`src/rtl/swb_pkg.sv`:
```
// Shared definitions for the switch-bounce generator: FSM encoding, LFSR taps and seed.
package swb_pkg;

   typedef enum logic [1:0] {
      IDLE   = 2'b00,
      BOUNCE = 2'b01,
      SETTLE = 2'b10
   } swb_state_t;

   // Galois taps for x^16+x^14+x^13+x^11+1, shifting right.
   localparam logic [15:0] LFSR_TAPS         = 16'hB400;
   localparam logic [15:0] LFSR_DEFAULT_SEED = 16'hACE1;

   function automatic logic [15:0] lfsr_step(input logic [15:0] v);
      return {1'b0, v[15:1]} ^ (v[0] ? LFSR_TAPS : 16'h0000);
   endfunction

endpackage

```
`src/rtl/sw_bounce_gen_if.sv`:
```
// Request/level in, bouncy switch plus busy/done status out.
interface sw_bounce_gen_if;
   logic req;
   logic level;
   logic sw;
   logic busy;
   logic done;

   modport master (output req, level, input sw, busy, done);
   modport slave  (input req, level, output sw, busy, done);
endinterface

```
`src/rtl/lfsr16.sv`:
```
// Free-running 16-bit Galois LFSR, reloaded with SEED on reset.
module lfsr16
   import swb_pkg::*;
#(
   parameter logic [15:0] SEED = LFSR_DEFAULT_SEED
) (
   input  logic        clk,
   input  logic        rst,
   output logic [15:0] q
);

   logic [15:0] r_q;

   always_ff @(posedge clk or posedge rst) begin
      if (rst) r_q <= SEED;
      else     r_q <= lfsr_step(r_q);
   end

   assign q = r_q;

endmodule

```
`src/rtl/sw_bounce_gen.sv`:
```
// Mechanical switch emulator: bounces sw BOUNCE_EDGES times then settles at the target.
// Define SWB_FIXED_GAP_EN for constant MIN_GAP spacing instead of LFSR-randomised gaps.
module sw_bounce_gen
   import swb_pkg::*;
#(
   parameter int unsigned CNT_WIDTH     = 20,
   parameter int unsigned BOUNCE_EDGES  = 7,
   parameter int unsigned MIN_GAP       = 16,
   parameter int unsigned GAP_RAND_W    = 8,
   parameter int unsigned SETTLE_CYCLES = 1000,
   parameter logic        INIT_LEVEL    = 1'b0,
   parameter logic [15:0] LFSR_SEED     = LFSR_DEFAULT_SEED
) (
   input  logic            clk,
   input  logic            rst,
   sw_bounce_gen_if.slave  bus
);

   localparam logic [CNT_WIDTH-1:0] SETTLE_INIT = CNT_WIDTH'(SETTLE_CYCLES - 1);

   swb_state_t           r_state;
   logic                 r_sw;
   logic                 r_busy;
   logic                 r_done;
   logic                 r_tgt;
   logic [7:0]           r_edges_left;
   logic [CNT_WIDTH-1:0] r_gap_cnt;
   logic [CNT_WIDTH-1:0] r_settle_cnt;
   logic [CNT_WIDTH-1:0] w_gap;

`ifdef SWB_FIXED_GAP_EN
   assign w_gap = CNT_WIDTH'(MIN_GAP);
`else
   localparam logic [15:0] GAP_MASK = 16'((32'd1 << GAP_RAND_W) - 32'd1);

   logic [15:0] w_lfsr;

   lfsr16 #(
      .SEED (LFSR_SEED)
   ) u_lfsr (
      .clk (clk),
      .rst (rst),
      .q   (w_lfsr)
   );

   assign w_gap = CNT_WIDTH'(MIN_GAP) + CNT_WIDTH'(w_lfsr & GAP_MASK);
`endif

   always_ff @(posedge clk or posedge rst) begin
      if (rst) begin
         r_state      <= IDLE;
         r_sw         <= INIT_LEVEL;
         r_busy       <= 1'b0;
         r_done       <= 1'b0;
         r_tgt        <= INIT_LEVEL;
         r_edges_left <= '0;
         r_gap_cnt    <= '0;
         r_settle_cnt <= '0;
      end else begin
         r_done <= 1'b0;
         case (r_state)
            IDLE: begin
               if (bus.req) begin
                  r_tgt  <= bus.level;
                  r_busy <= 1'b1;
                  if (bus.level != r_sw) begin
                     r_state      <= BOUNCE;
                     r_edges_left <= 8'(BOUNCE_EDGES);
                     r_gap_cnt    <= w_gap - 1'b1;
                  end else begin
                     r_state      <= SETTLE;
                     r_settle_cnt <= SETTLE_INIT;
                  end
               end
            end
            BOUNCE: begin
               if (r_gap_cnt != '0) begin
                  r_gap_cnt <= r_gap_cnt - 1'b1;
               end else begin
                  r_sw         <= ~r_sw;
                  r_edges_left <= r_edges_left - 8'd1;
                  if (r_edges_left == 8'd1) begin
                     r_state      <= SETTLE;
                     r_settle_cnt <= SETTLE_INIT;
                  end else begin
                     r_gap_cnt <= w_gap - 1'b1;
                  end
               end
            end
            SETTLE: begin
               r_sw <= r_tgt;
               if (r_settle_cnt != '0) begin
                  r_settle_cnt <= r_settle_cnt - 1'b1;
               end else begin
                  r_done  <= 1'b1;
                  r_busy  <= 1'b0;
                  r_state <= IDLE;
               end
            end
            default: r_state <= IDLE;
         endcase
      end
   end

   assign bus.sw   = r_sw;
   assign bus.busy = r_busy;
   assign bus.done = r_done;

endmodule

```
`src/flat_wrapper.sv`:
```
// flat-port wrapper written by rule: the top's interface ports become plain ports
module sw_bounce_gen_flat import swb_pkg::*;
#(
   parameter int unsigned CNT_WIDTH     = 20,
   parameter int unsigned BOUNCE_EDGES  = 7,
   parameter int unsigned MIN_GAP       = 16,
   parameter int unsigned GAP_RAND_W    = 8,
   parameter int unsigned SETTLE_CYCLES = 1000,
   parameter logic        INIT_LEVEL    = 1'b0,
   parameter logic [15:0] LFSR_SEED     = LFSR_DEFAULT_SEED
)
  (clk, rst, bus_req, bus_level, bus_sw, bus_busy, bus_done);
  sw_bounce_gen_if bus_i ();
  input  logic clk;
  input  logic rst;
  input wire logic [$bits(bus_i.req)-1:0] bus_req;
  input wire logic [$bits(bus_i.level)-1:0] bus_level;
  output wire logic [$bits(bus_i.sw)-1:0] bus_sw;
  output wire logic [$bits(bus_i.busy)-1:0] bus_busy;
  output wire logic [$bits(bus_i.done)-1:0] bus_done;
  assign bus_i.req = bus_req;
  assign bus_i.level = bus_level;
  assign bus_sw = bus_i.sw;
  assign bus_busy = bus_i.busy;
  assign bus_done = bus_i.done;
  sw_bounce_gen #(.CNT_WIDTH(CNT_WIDTH), .BOUNCE_EDGES(BOUNCE_EDGES), .MIN_GAP(MIN_GAP), .GAP_RAND_W(GAP_RAND_W), .SETTLE_CYCLES(SETTLE_CYCLES), .INIT_LEVEL(INIT_LEVEL), .LFSR_SEED(LFSR_SEED)) u_core (.clk(clk), .rst(rst), .bus(bus_i));
endmodule
```
`config.mk`:
```
export PLATFORM = asap7
export DESIGN_NAME = sw_bounce_gen_flat
export DESIGN_NICKNAME = d
export VERILOG_FILES = /design/src/rtl/swb_pkg.sv /design/src/rtl/sw_bounce_gen_if.sv /design/src/rtl/lfsr16.sv /design/src/rtl/sw_bounce_gen.sv /design/src/flat_wrapper.sv
export SDC_FILE = /design/constraint.sdc
export NUM_CORES = 1
export LEC_CHECK = 0
export BUFFER_PORTS_ARGS = -buffer_cell BUFx2_ASAP7_75t_R
export CAP_MARGIN = 20
export CORE_UTILIZATION = 60
export CORNER = TC
export CTS_CLUSTER_DIAMETER = 15
export DETAILED_ROUTE_END_ITERATION = 8
export PLACE_DENSITY_LB_ADDON = 0.12
export SLEW_MARGIN = 15
export SYNTH_ARGS = -nofsm -noshare
export SYNTH_HDL_FRONTEND = slang
export SYNTH_SLANG_ARGS = --single-unit
```
`constraint.sdc`:
```
# times in ps, capacitances in fF
create_clock -name clk -period 333 [get_ports clk]
set_input_delay 16.65 -clock clk [delete_from_list [all_inputs] [get_ports clk]]
set_output_delay 16.65 -clock clk [all_outputs]
set_load 10 [all_outputs]
```
==> results.cfg, run 1 <==
[status]
status = completed

[pwr]
combPwrFrac = 0.524
p_per_area_mw_per_mm2 = 13200
p_leak_uw = 0.0495
p_seq_frac = 0.299
swShare = 0.444
pwr-share-clk = 0.177
ir_worst_vdd_uv = 5070
switching_power_uw = 388
power.total_uw = 875
p_int_uw = 487

[grt]
use_m4 = 0.0198
gr-total-overflow = 0
grt_max_degree = 43
m3_usage = 0.180
grt_pass1_wl_um = 1630
grtUsageTotal = 0.0894
grt_pass1_vias = 3591
m2_usage = 0.218
gr-max-usage-layer = M2

[detailed_routing]
dr.pass1.iters = 4
vias_per_cell = 7.01
wl_m4_um = 84
drtAntennaViolNets = 0
drtIter0Drc = 140
drt-m2-wl_um = 372
wl_um = 958
dr_total_vias = 3986
drc_errors = 0
wire_per_inst_um = 1.68
wl_m3_um = 486

[synthesis]
yosys_most_used_dff = DFFASRHQNx1
async_flop_share = 1.00
synth_cell_types = 38
yosysWarningCount = 1
ys_ff_latch = 70
syn_avg_cell_area_um2 = 0.149
seq_area_frac_synth = 0.460
syn_area_um2 = 57.7
syn_inst = 388

[clock_tree]
tritoncts = done
clkLatencyLatePin_ps = 65
post-cts-setup-buffers = 0
path_clk_slew_ps = 35
cts_buffers = 9
cts_num_sinks = 70
cts_max_level = 3
cts_max_path_buffers = 2
cts_root_buf = BUFx2

[timing]
tns_ps = 0
period_minus_slack_ps = 323
hold_viol_final = 0
fin_crit_sh = 0.971
clock_skew_ps = 7.27
report.final.slew_viol_count = 0
slew-limit-headroom = 0.567
worstMarginPinSlew_ps = 138
max_freq_ghz = 3.09
setup-violations-final = 0
grt_setup_unrepaired = false

[job]
drv_cap = 0

[floorplanning]
row_count = 36
ios = 7
core_area_um2 = 95.0
die_h_um = 11.8
initial_utilization = 0.608
die_area_um2 = 139
dieWidth_um = 11.8

[worst_hold_path]
hold_path_class = primary input to flop

[cells_and_area]
n_antenna_cell = 0
nFillCells = 509
area_growth_pct = 14.5
fin_nets = 496
final_cell_mix = 70 x DFFASRHQNx1, 70 x TIEHIx1, 46 x INVx1
design_area_um2 = 66.1
drive_gt1_frac = 0.270

[setup_path]
end_kind = flop
required_ps = 385
critPathMaxFanout = 8
critPathLaunchType = flop
path_class = flop to flop
worst_ep_arrival_time_ps = 375

[place]
dpl.hpwl_um = 698
placement.io_buffers = 6
place_area_um2 = 64.2
gp_congestion = 0.537
==> logic make-up after synthesis <==
group / count (synthesis) / share of synthesized area
and+or+nand+nor: 128 / 0.225
AOI/OAI and AO/OA: 112 / 0.212
DFF: 70 / 0.460
buffers and inverters: 65 / 0.0687
xor gates and xnor gates: 12 / 0.0333
other: 1 / 0.000758
==> cell usage after synthesis, types with 7 or more instances <==
| master | instances | area (µm²) |
|---|---|---|
| AND3x1 | 29 | 2.54 |
| AND4x1 | 25 | 2.55 |
| OAI21x1 | 7 | 0.816 |
| OR3x1 | 11 | 0.962 |
| AND2x2 | 14 | 1.22 |
| INVx1 | 47 | 2.06 |
| XNOR2x2 | 7 | 1.12 |
| AO21x1 | 39 | 3.41 |
| OAI22x1 | 7 | 1.02 |
| DFFASRHQNx1 | 70 | 26.5 |
| AOI21x1 | 25 | 2.92 |
| OA21x2 | 19 | 1.94 |
| NAND2x1 | 11 | 0.962 |
| BUFx6f | 7 | 1.02 |
| AND4x2 | 8 | 0.933 |
| NOR2x1 | 7 | 0.612 |
==> sequential cells by signal, indices dropped and copies added, names as in the netlist <==
signal,flops
u_core.r_tgt,1
u_core.bus.sw,1
u_core.r_edges_left,8
u_core.bus.busy,1
u_core.r_state,2
u_core.r_gap_cnt,20
u_core.u_lfsr.q,16
u_core.bus.done,1
u_core.r_settle_cnt,20
==> power by group through the flow <==
stage                     registers, µW  clock network (µW)  logic (µW)
after floorplan                     271                   0         405
after global placement              267                   0         452
after detailed placement            268                   0         457
after CTS                           262                 156         458
after global routing                264                 164         480
final                               262                 155         458
==> final timing paths <==
kind	startpoint	cells after the start	endpoint	slack [ps]
setup / recovery	u_core.r_settle_cnt[0]	6	u_core.r_settle_cnt[18]	10
hold / removal	bus_level	4	u_core.r_tgt	6
setup reg to reg	u_core.r_settle_cnt[0]	6	u_core.r_settle_cnt[18]	10
hold reg to reg	u_core.u_lfsr.q[9]	1	u_core.u_lfsr.q[8]	46
max in group asynchronous	rst	5	u_core.r_tgt	218
min in group asynchronous	rst	4	u_core.u_lfsr.q[12]	9
==> critical path, stage by stage (launching register included) <==
cell and delay (ps):
DFFASRHQNx1 85, AND4x1 41, AND5x2 53, AND5x2 49, AND3x1 32, AND4x1 32, AO21x2 18
==> cell type report <==
class / instances / area [µm²] / share of cell area
Clock buffer: 12 / 1.18 / 0.0179
Tap cell: 72 / 2.10 / 0.0317
Sequential cell: 70 / 26.5 / 0.401
Tie cell: 70 / 3.06 / 0.0463
Timing Repair Buffer: 40 / 3.51 / 0.0531
Clock inverter: 4 / 0.350 / 0.00529
Multi-Input combinational cell: 252 / 27.2 / 0.411
Inverter: 49 / 2.20 / 0.0333
==> what timing repair did <==
item                                    4_1_cts  5_1_grt
hold endpoints to repair                     30        0
gates resized for setup                       0        0
hold buffers                                  5        0
endpoints found under the setup margin        0        0
==> stage by stage <==
| step | worst slack, ps | instances | util | hold slack [ps] |
|---|---|---|---|---|
| 6_report | 9.61 | 569 | 0.696 | 6.14 |
| 5_1_grt | 3.79 | 569 | 0.696 | 0.218 |
| 4_1_cts | 12.1 | 569 | 0.696 | 3.84 |
| 3_5_place_dp | 17.3 | 548 | 0.676 | 46.4 |
| 3_3_place_gp | 16.3 | 548 | 0.676 | 46.6 |
| 2_1_floorplan | 16.1 | 457 | - | 27.3 |
==> routing by layer <==
layer  vias to the layer above  part of all wire
M4                          24             0.088
M6                           0                 0
M3                         202              0.51
M5                           0             0.017
M1                        1518                 -
M7                           -                 0
M2                        2242              0.39
No activity file was read; power rests on OpenSTA's default activity.
==> run 2: changes to the inputs <==
--- a/config.mk
+++ b/config.mk
@@ -7,6 +7,7 @@
 export LEC_CHECK = 0
 export BUFFER_PORTS_ARGS = -buffer_cell BUFx2_ASAP7_75t_R
 export CAP_MARGIN = 20
+export CORE_ASPECT_RATIO = 0.5
 export CORE_UTILIZATION = 60
 export CORNER = TC
 export CTS_CLUSTER_DIAMETER = 15
==> results.cfg, run 2 (synthesis results as in run 1) <==
[floorplanning]
initial_utilization = 0.619
row_count = 25
ios = 7
dieWidth_um = 15.9
core_area_um2 = 93.3
die_area_um2 = 142
die_h_um = 8.94

[clock_tree]
clkLatencyLatePin_ps = 63
cts_buffers = 9
cts_root_buf = BUFx4
path_clk_slew_ps = 22
tritoncts = done
cts_num_sinks = 70
cts_max_level = 3
cts_max_path_buffers = 2

[pwr]
combPwrFrac = 0.516
ir_worst_vdd_uv = 4030
p_per_area_mw_per_mm2 = 13700
p_seq_frac = 0.291
p_int_uw = 521
p_leak_uw = 0.0502
pwr-share-clk = 0.193
swShare = 0.425
switching_power_uw = 384
power.total_uw = 905

[setup_path]
path_class = flop to flop
crit_chain = AND4x2, AND3x4, AND4x1, OR2x2, INVx3, BUFx3, AOI21x1, OR2x2
required_ps = 378
regToRegStartpoint = u_core.r_gap_cnt[14]
slowest_stage = DFFASRHQNx1
critPathLaunchType = flop
end_kind = flop
critPathMaxFanout = 14
crit_top_cell = OR2x2
rrSetupSlack_ps = 18
worst_ep_arrival_time_ps = 360
r2r_end = u_core.r_gap_cnt[11]
slowest_delay_ps = 70
r2r_cells = 8

[timing]
fin_crit_sh = 0.947
tns_ps = 0
worstMarginPinSlew_ps = 131
max_freq_ghz = 3.17
report.final.slew_viol_count = 0
period_minus_slack_ps = 315
setup-violations-final = 0
grt_setup_unrepaired = false
hold_viol_final = 0
slew-limit-headroom = 0.591
clock_skew_ps = 3.93

[detailed_routing]
drc_errors = 0
vias_per_cell = 7.34
drtIter0Drc = 91
dr.pass1.iters = 4
wl_um = 1020
dr_total_vias = 4027
wire_per_inst_um = 1.86
drtAntennaViolNets = 0

[grt]
grt_pass1_vias = 3734
grtUsageTotal = 0.0941
grt_max_degree = 30
gr-total-overflow = 0
grt_pass1_wl_um = 1710

[worst_hold_path]
worstHoldPathCells = 4
hold_path_class = primary input to flop
min_to = u_core.r_tgt
min-delay-start = bus_level

[job]
drv_cap = 0

[cells_and_area]
drive_gt1_frac = 0.273
n_antenna_cell = 0
final_cell_mix = 70 x DFFASRHQNx1, 70 x TIEHIx1, 46 x INVx1
area_growth_pct = 14.2
fin_nets = 500
final_util = 0.706
stdcell_count = 549

[place]
gp_congestion = 0.584
place_inst = 530
dpl.hpwl_um = 731
placement.io_buffers = 6

[status]
status = completed
-- run 2: cell types whose count changed in the layout (fill, tap and decap cells not counted) --
cell	previous run	this run
INVx6	1	0
INVx4	1	0
INVx3	3	1
BUFx6f	3	1
BUFx2	20	12
BUFx3	26	32
BUFx10	0	1
BUFx4	0	9
-- run 2: power groups by stage --
stage                     Clock [µW]  Sequential, µW  Combinational (µW)
after floorplan                    0             271                 405
after global placement             0             267                 455
after detailed placement           0             268                 461
after CTS                        177             263                 464
after global routing             184             266                 484
final                            175             263                 467
-- run 2: layer usage --
layer  GRT usage  wire [µm]  share of wire  up-vias
M2         0.212        368           0.36     2262
M7             0          0              0        -
M1             -          -              -     1524
M4        0.0275         98          0.096       17
M5        0.0165         12          0.012        0
M6             0          0              0        0
M3         0.201        543           0.53      224
-- run 2: how the worst max path moves through the flow --
stage | startpoint | to | cells past startpoint
floorplan | u_core.r_gap_cnt[0] | u_core.r_gap_cnt[3] | 9
global placement | u_core.r_gap_cnt[14] | u_core.r_settle_cnt[0] | 7
detailed placement | u_core.r_gap_cnt[14] | u_core.r_settle_cnt[0] | 7
CTS | u_core.r_gap_cnt[14] | u_core.r_gap_cnt[11] | 8
global route | u_core.r_gap_cnt[14] | u_core.r_gap_cnt[11] | 8
finish | u_core.r_gap_cnt[14] | u_core.r_gap_cnt[11] | 8
-- run 2: per-stage QoR --
step	worst slack [ps]	instance area, µm²	hold slack (ps)
3_3_place_gp	28.4	63.8	46.0
3_5_place_dp	23.1	63.8	47.1
4_1_cts	20.0	65.9	11.2
2_1_floorplan	16.1	60.8	27.3
6_report	17.7	65.9	13.4
5_1_grt	10.9	65.9	10.6
-- run 2: what timing repair did --
action / CTS / global route
hold buffers: 5 / 0
gates resized for setup: 0 / 0
endpoints found under the hold margin: 26 / 0
setup buffers: 0 / 0
-- run 2: final cells by class --
type | instances | area, µm²
Clock buffer | 14 | 1.72
Fill cell | 475 | 27.4
Inverter | 49 | 2.20
Multi-Input combinational cell | 252 | 27.2
Sequential cell | 70 | 26.5
Tap cell | 50 | 1.46
Tie cell | 70 | 3.06
Timing Repair Buffer | 44 | 3.75
-- run 2: worst max-delay path, delay by kind of cell, from the launching register on --
kind                   cells  cell delay, ps
and+or+nand+nor            5             158
DFF                        1              70
buffers and inverters      2              54
AOI/OAI and AO/OA          1              13
==> run 3: changes to the inputs <==
--- a/config.mk
+++ b/config.mk
@@ -8,7 +8,7 @@
 export BUFFER_PORTS_ARGS = -buffer_cell BUFx2_ASAP7_75t_R
 export CAP_MARGIN = 20
 export CORE_ASPECT_RATIO = 0.5
-export CORE_UTILIZATION = 60
+export CORE_UTILIZATION = 40
 export CORNER = TC
 export CTS_CLUSTER_DIAMETER = 15
 export DETAILED_ROUTE_END_ITERATION = 8
==> constraint.sdc (replaced) <==
# times in ps, capacitances in fF
create_clock -name clk -period 333 [get_ports clk]
set_input_delay 49.95 -clock clk [delete_from_list [all_inputs] [get_ports clk]]
set_output_delay 49.95 -clock clk [all_outputs]
set_load 10 [all_outputs]
==> results.cfg, run 3 (synthesis results as in run 1) <==
[clock_tree]
cts_root_buf = BUFx4
ctsResizeCount = 0
path_clk_slew_ps = 25
clkLatencyLatePin_ps = 65
cts_max_path_buffers = 2
post-cts-setup-buffers = 0
tritoncts = done
cts_buffers = 9
postCtsHoldBufs = 0
cts_num_sinks = 70
cts_max_level = 3

[pwr]
ir_worst_vdd_uv = 3430
p_seq_frac = 0.285
p_int_uw = 507
power.total_uw = 911
combPwrFrac = 0.529
p_leak_uw = 0.0504
swShare = 0.443
pwr-share-clk = 0.186
switching_power_uw = 404
p_per_area_mw_per_mm2 = 13700

[place]
gp_congestion = 0.544
placement.io_buffers = 6
dpl.hpwl_um = 775

[detailed_routing]
drtAntennaViolNets = 0
drtIter0Drc = 143
dr_total_vias = 3956
wire_per_inst_um = 1.90
dr.pass1.iters = 4
wl_um = 1070
drc_errors = 0
vias_per_cell = 7.01

[setup_path]
crit_family = simple AND/OR/NAND/NOR gates
crit_chain = AND4x2, AND3x4, AND4x1, OR2x2, INVx3, BUFx3, OAI21x1, AO21x1
slowest_stage = DFFASRHQNx1
critPathLaunchType = flop
critPathMaxFanout = 15
slowest_delay_ps = 70
worst_ep_arrival_time_ps = 357
end_kind = flop
path_class = flop to flop
required_ps = 380
critPathBufInv = 2

[grt]
grt_max_degree = 31
grtUsageTotal = 0.0704
grt_pass1_wl_um = 1820
gr-total-overflow = 0
grt_pass1_vias = 3706

[floorplanning]
dieWidth_um = 19.0
row_count = 31
die_h_um = 10.5
ios = 7
initial_utilization = 0.407
core_area_um2 = 142
die_area_um2 = 199

[timing]
fin_crit_sh = 0.933
tns_ps = 0
clock_skew_ps = 4.60
report.final.slew_viol_count = 0
setup-violations-final = 0
hold_viol_final = 0
period_minus_slack_ps = 311
slew-limit-headroom = 0.602
worstMarginPinSlew_ps = 127
grt_setup_unrepaired = false
max_freq_ghz = 3.22

[worst_hold_path]
hold_path_class = primary input to flop

[cells_and_area]
final_cell_mix = 70 x DFFASRHQNx1, 70 x TIEHIx1, 46 x INVx1
fin_nets = 501
n_antenna_cell = 0
drive_gt1_frac = 0.277
area_growth_pct = 14.8

[status]
status = completed

[job]
drv_cap = 0
## run 3: changes by cell type in the layout (fill, tap and decap cells not counted), sizes merged
cell | previous run | this run
BUF | 58 | 55
INV | 49 | 55
## run 3: worst reg2reg max path: stages, from the launching register on
cell and delay, ps:
DFFASRHQNx1 70, AND4x2 48, AND3x4 33, AND4x1 30, OR2x2 24, INVx3 21
BUFx3 36, OAI21x1 11, AO21x1 22
## run 3: per-layer routing
layer,vias up,track usage,wire (µm),part of all wire
M1,1528,-,-,-
M7,-,0,0,0
M2,2288,0.164,461,0.43
M5,0,0.0142,15,0.014
M3,126,0.144,543,0.51
M4,14,0.0207,50,0.047
M6,0,0,0,0
## run 3: path summary, 6_finish.rpt
kind                                           start                       to  slack [ps]  depth (start not counted)
worst max-delay path            u_core.r_gap_cnt[11]     u_core.r_gap_cnt[14]          22                          8
worst min-delay path                       bus_level             u_core.r_tgt           8                          2
worst max register to register  u_core.r_gap_cnt[11]     u_core.r_gap_cnt[14]          22                          8
worst min register to register    u_core.u_lfsr.q[8]       u_core.u_lfsr.q[7]          44                          1
max in group asynchronous                        rst  u_core.r_settle_cnt[16]         219                          3
min in group asynchronous                        rst       u_core.u_lfsr.q[8]          10                          2
## run 3: metrics by stage
step	cell area, µm²	cells	hold WS [ps]	setup WS, ps	utilization
global placement	64.6	548	46.9	26.7	0.456
finish	66.3	564	8.33	22.3	0.467
global route	66.3	564	3.19	11.3	0.467
CTS	66.3	564	5.80	22.7	0.467
floorplan	60.8	457	46.6	3.12	-
detailed placement	64.6	548	47.4	24.6	0.456
## run 3: layout make-up
type	count	area [µm²]
timing repair buffer	45	3.85
inverter	49	2.20
tie	70	3.06
clock buffer	10	1.12
clock inverter	6	0.539
multi-input combinational	252	27.2
fill	762	75.6
sequential	70	26.5
tap	62	1.81
## run 3: power by group through the flow
| stage | Sequential, µW | Clock, µW | Combinational (µW) |
|---|---|---|---|
| after global placement | 265 | 0 | 483 |
| final | 260 | 170 | 482 |
| after detailed placement | 265 | 0 | 483 |
| after global routing | 263 | 182 | 507 |
| after CTS | 260 | 174 | 484 |
| after floorplan | 271 | 0 | 405 |
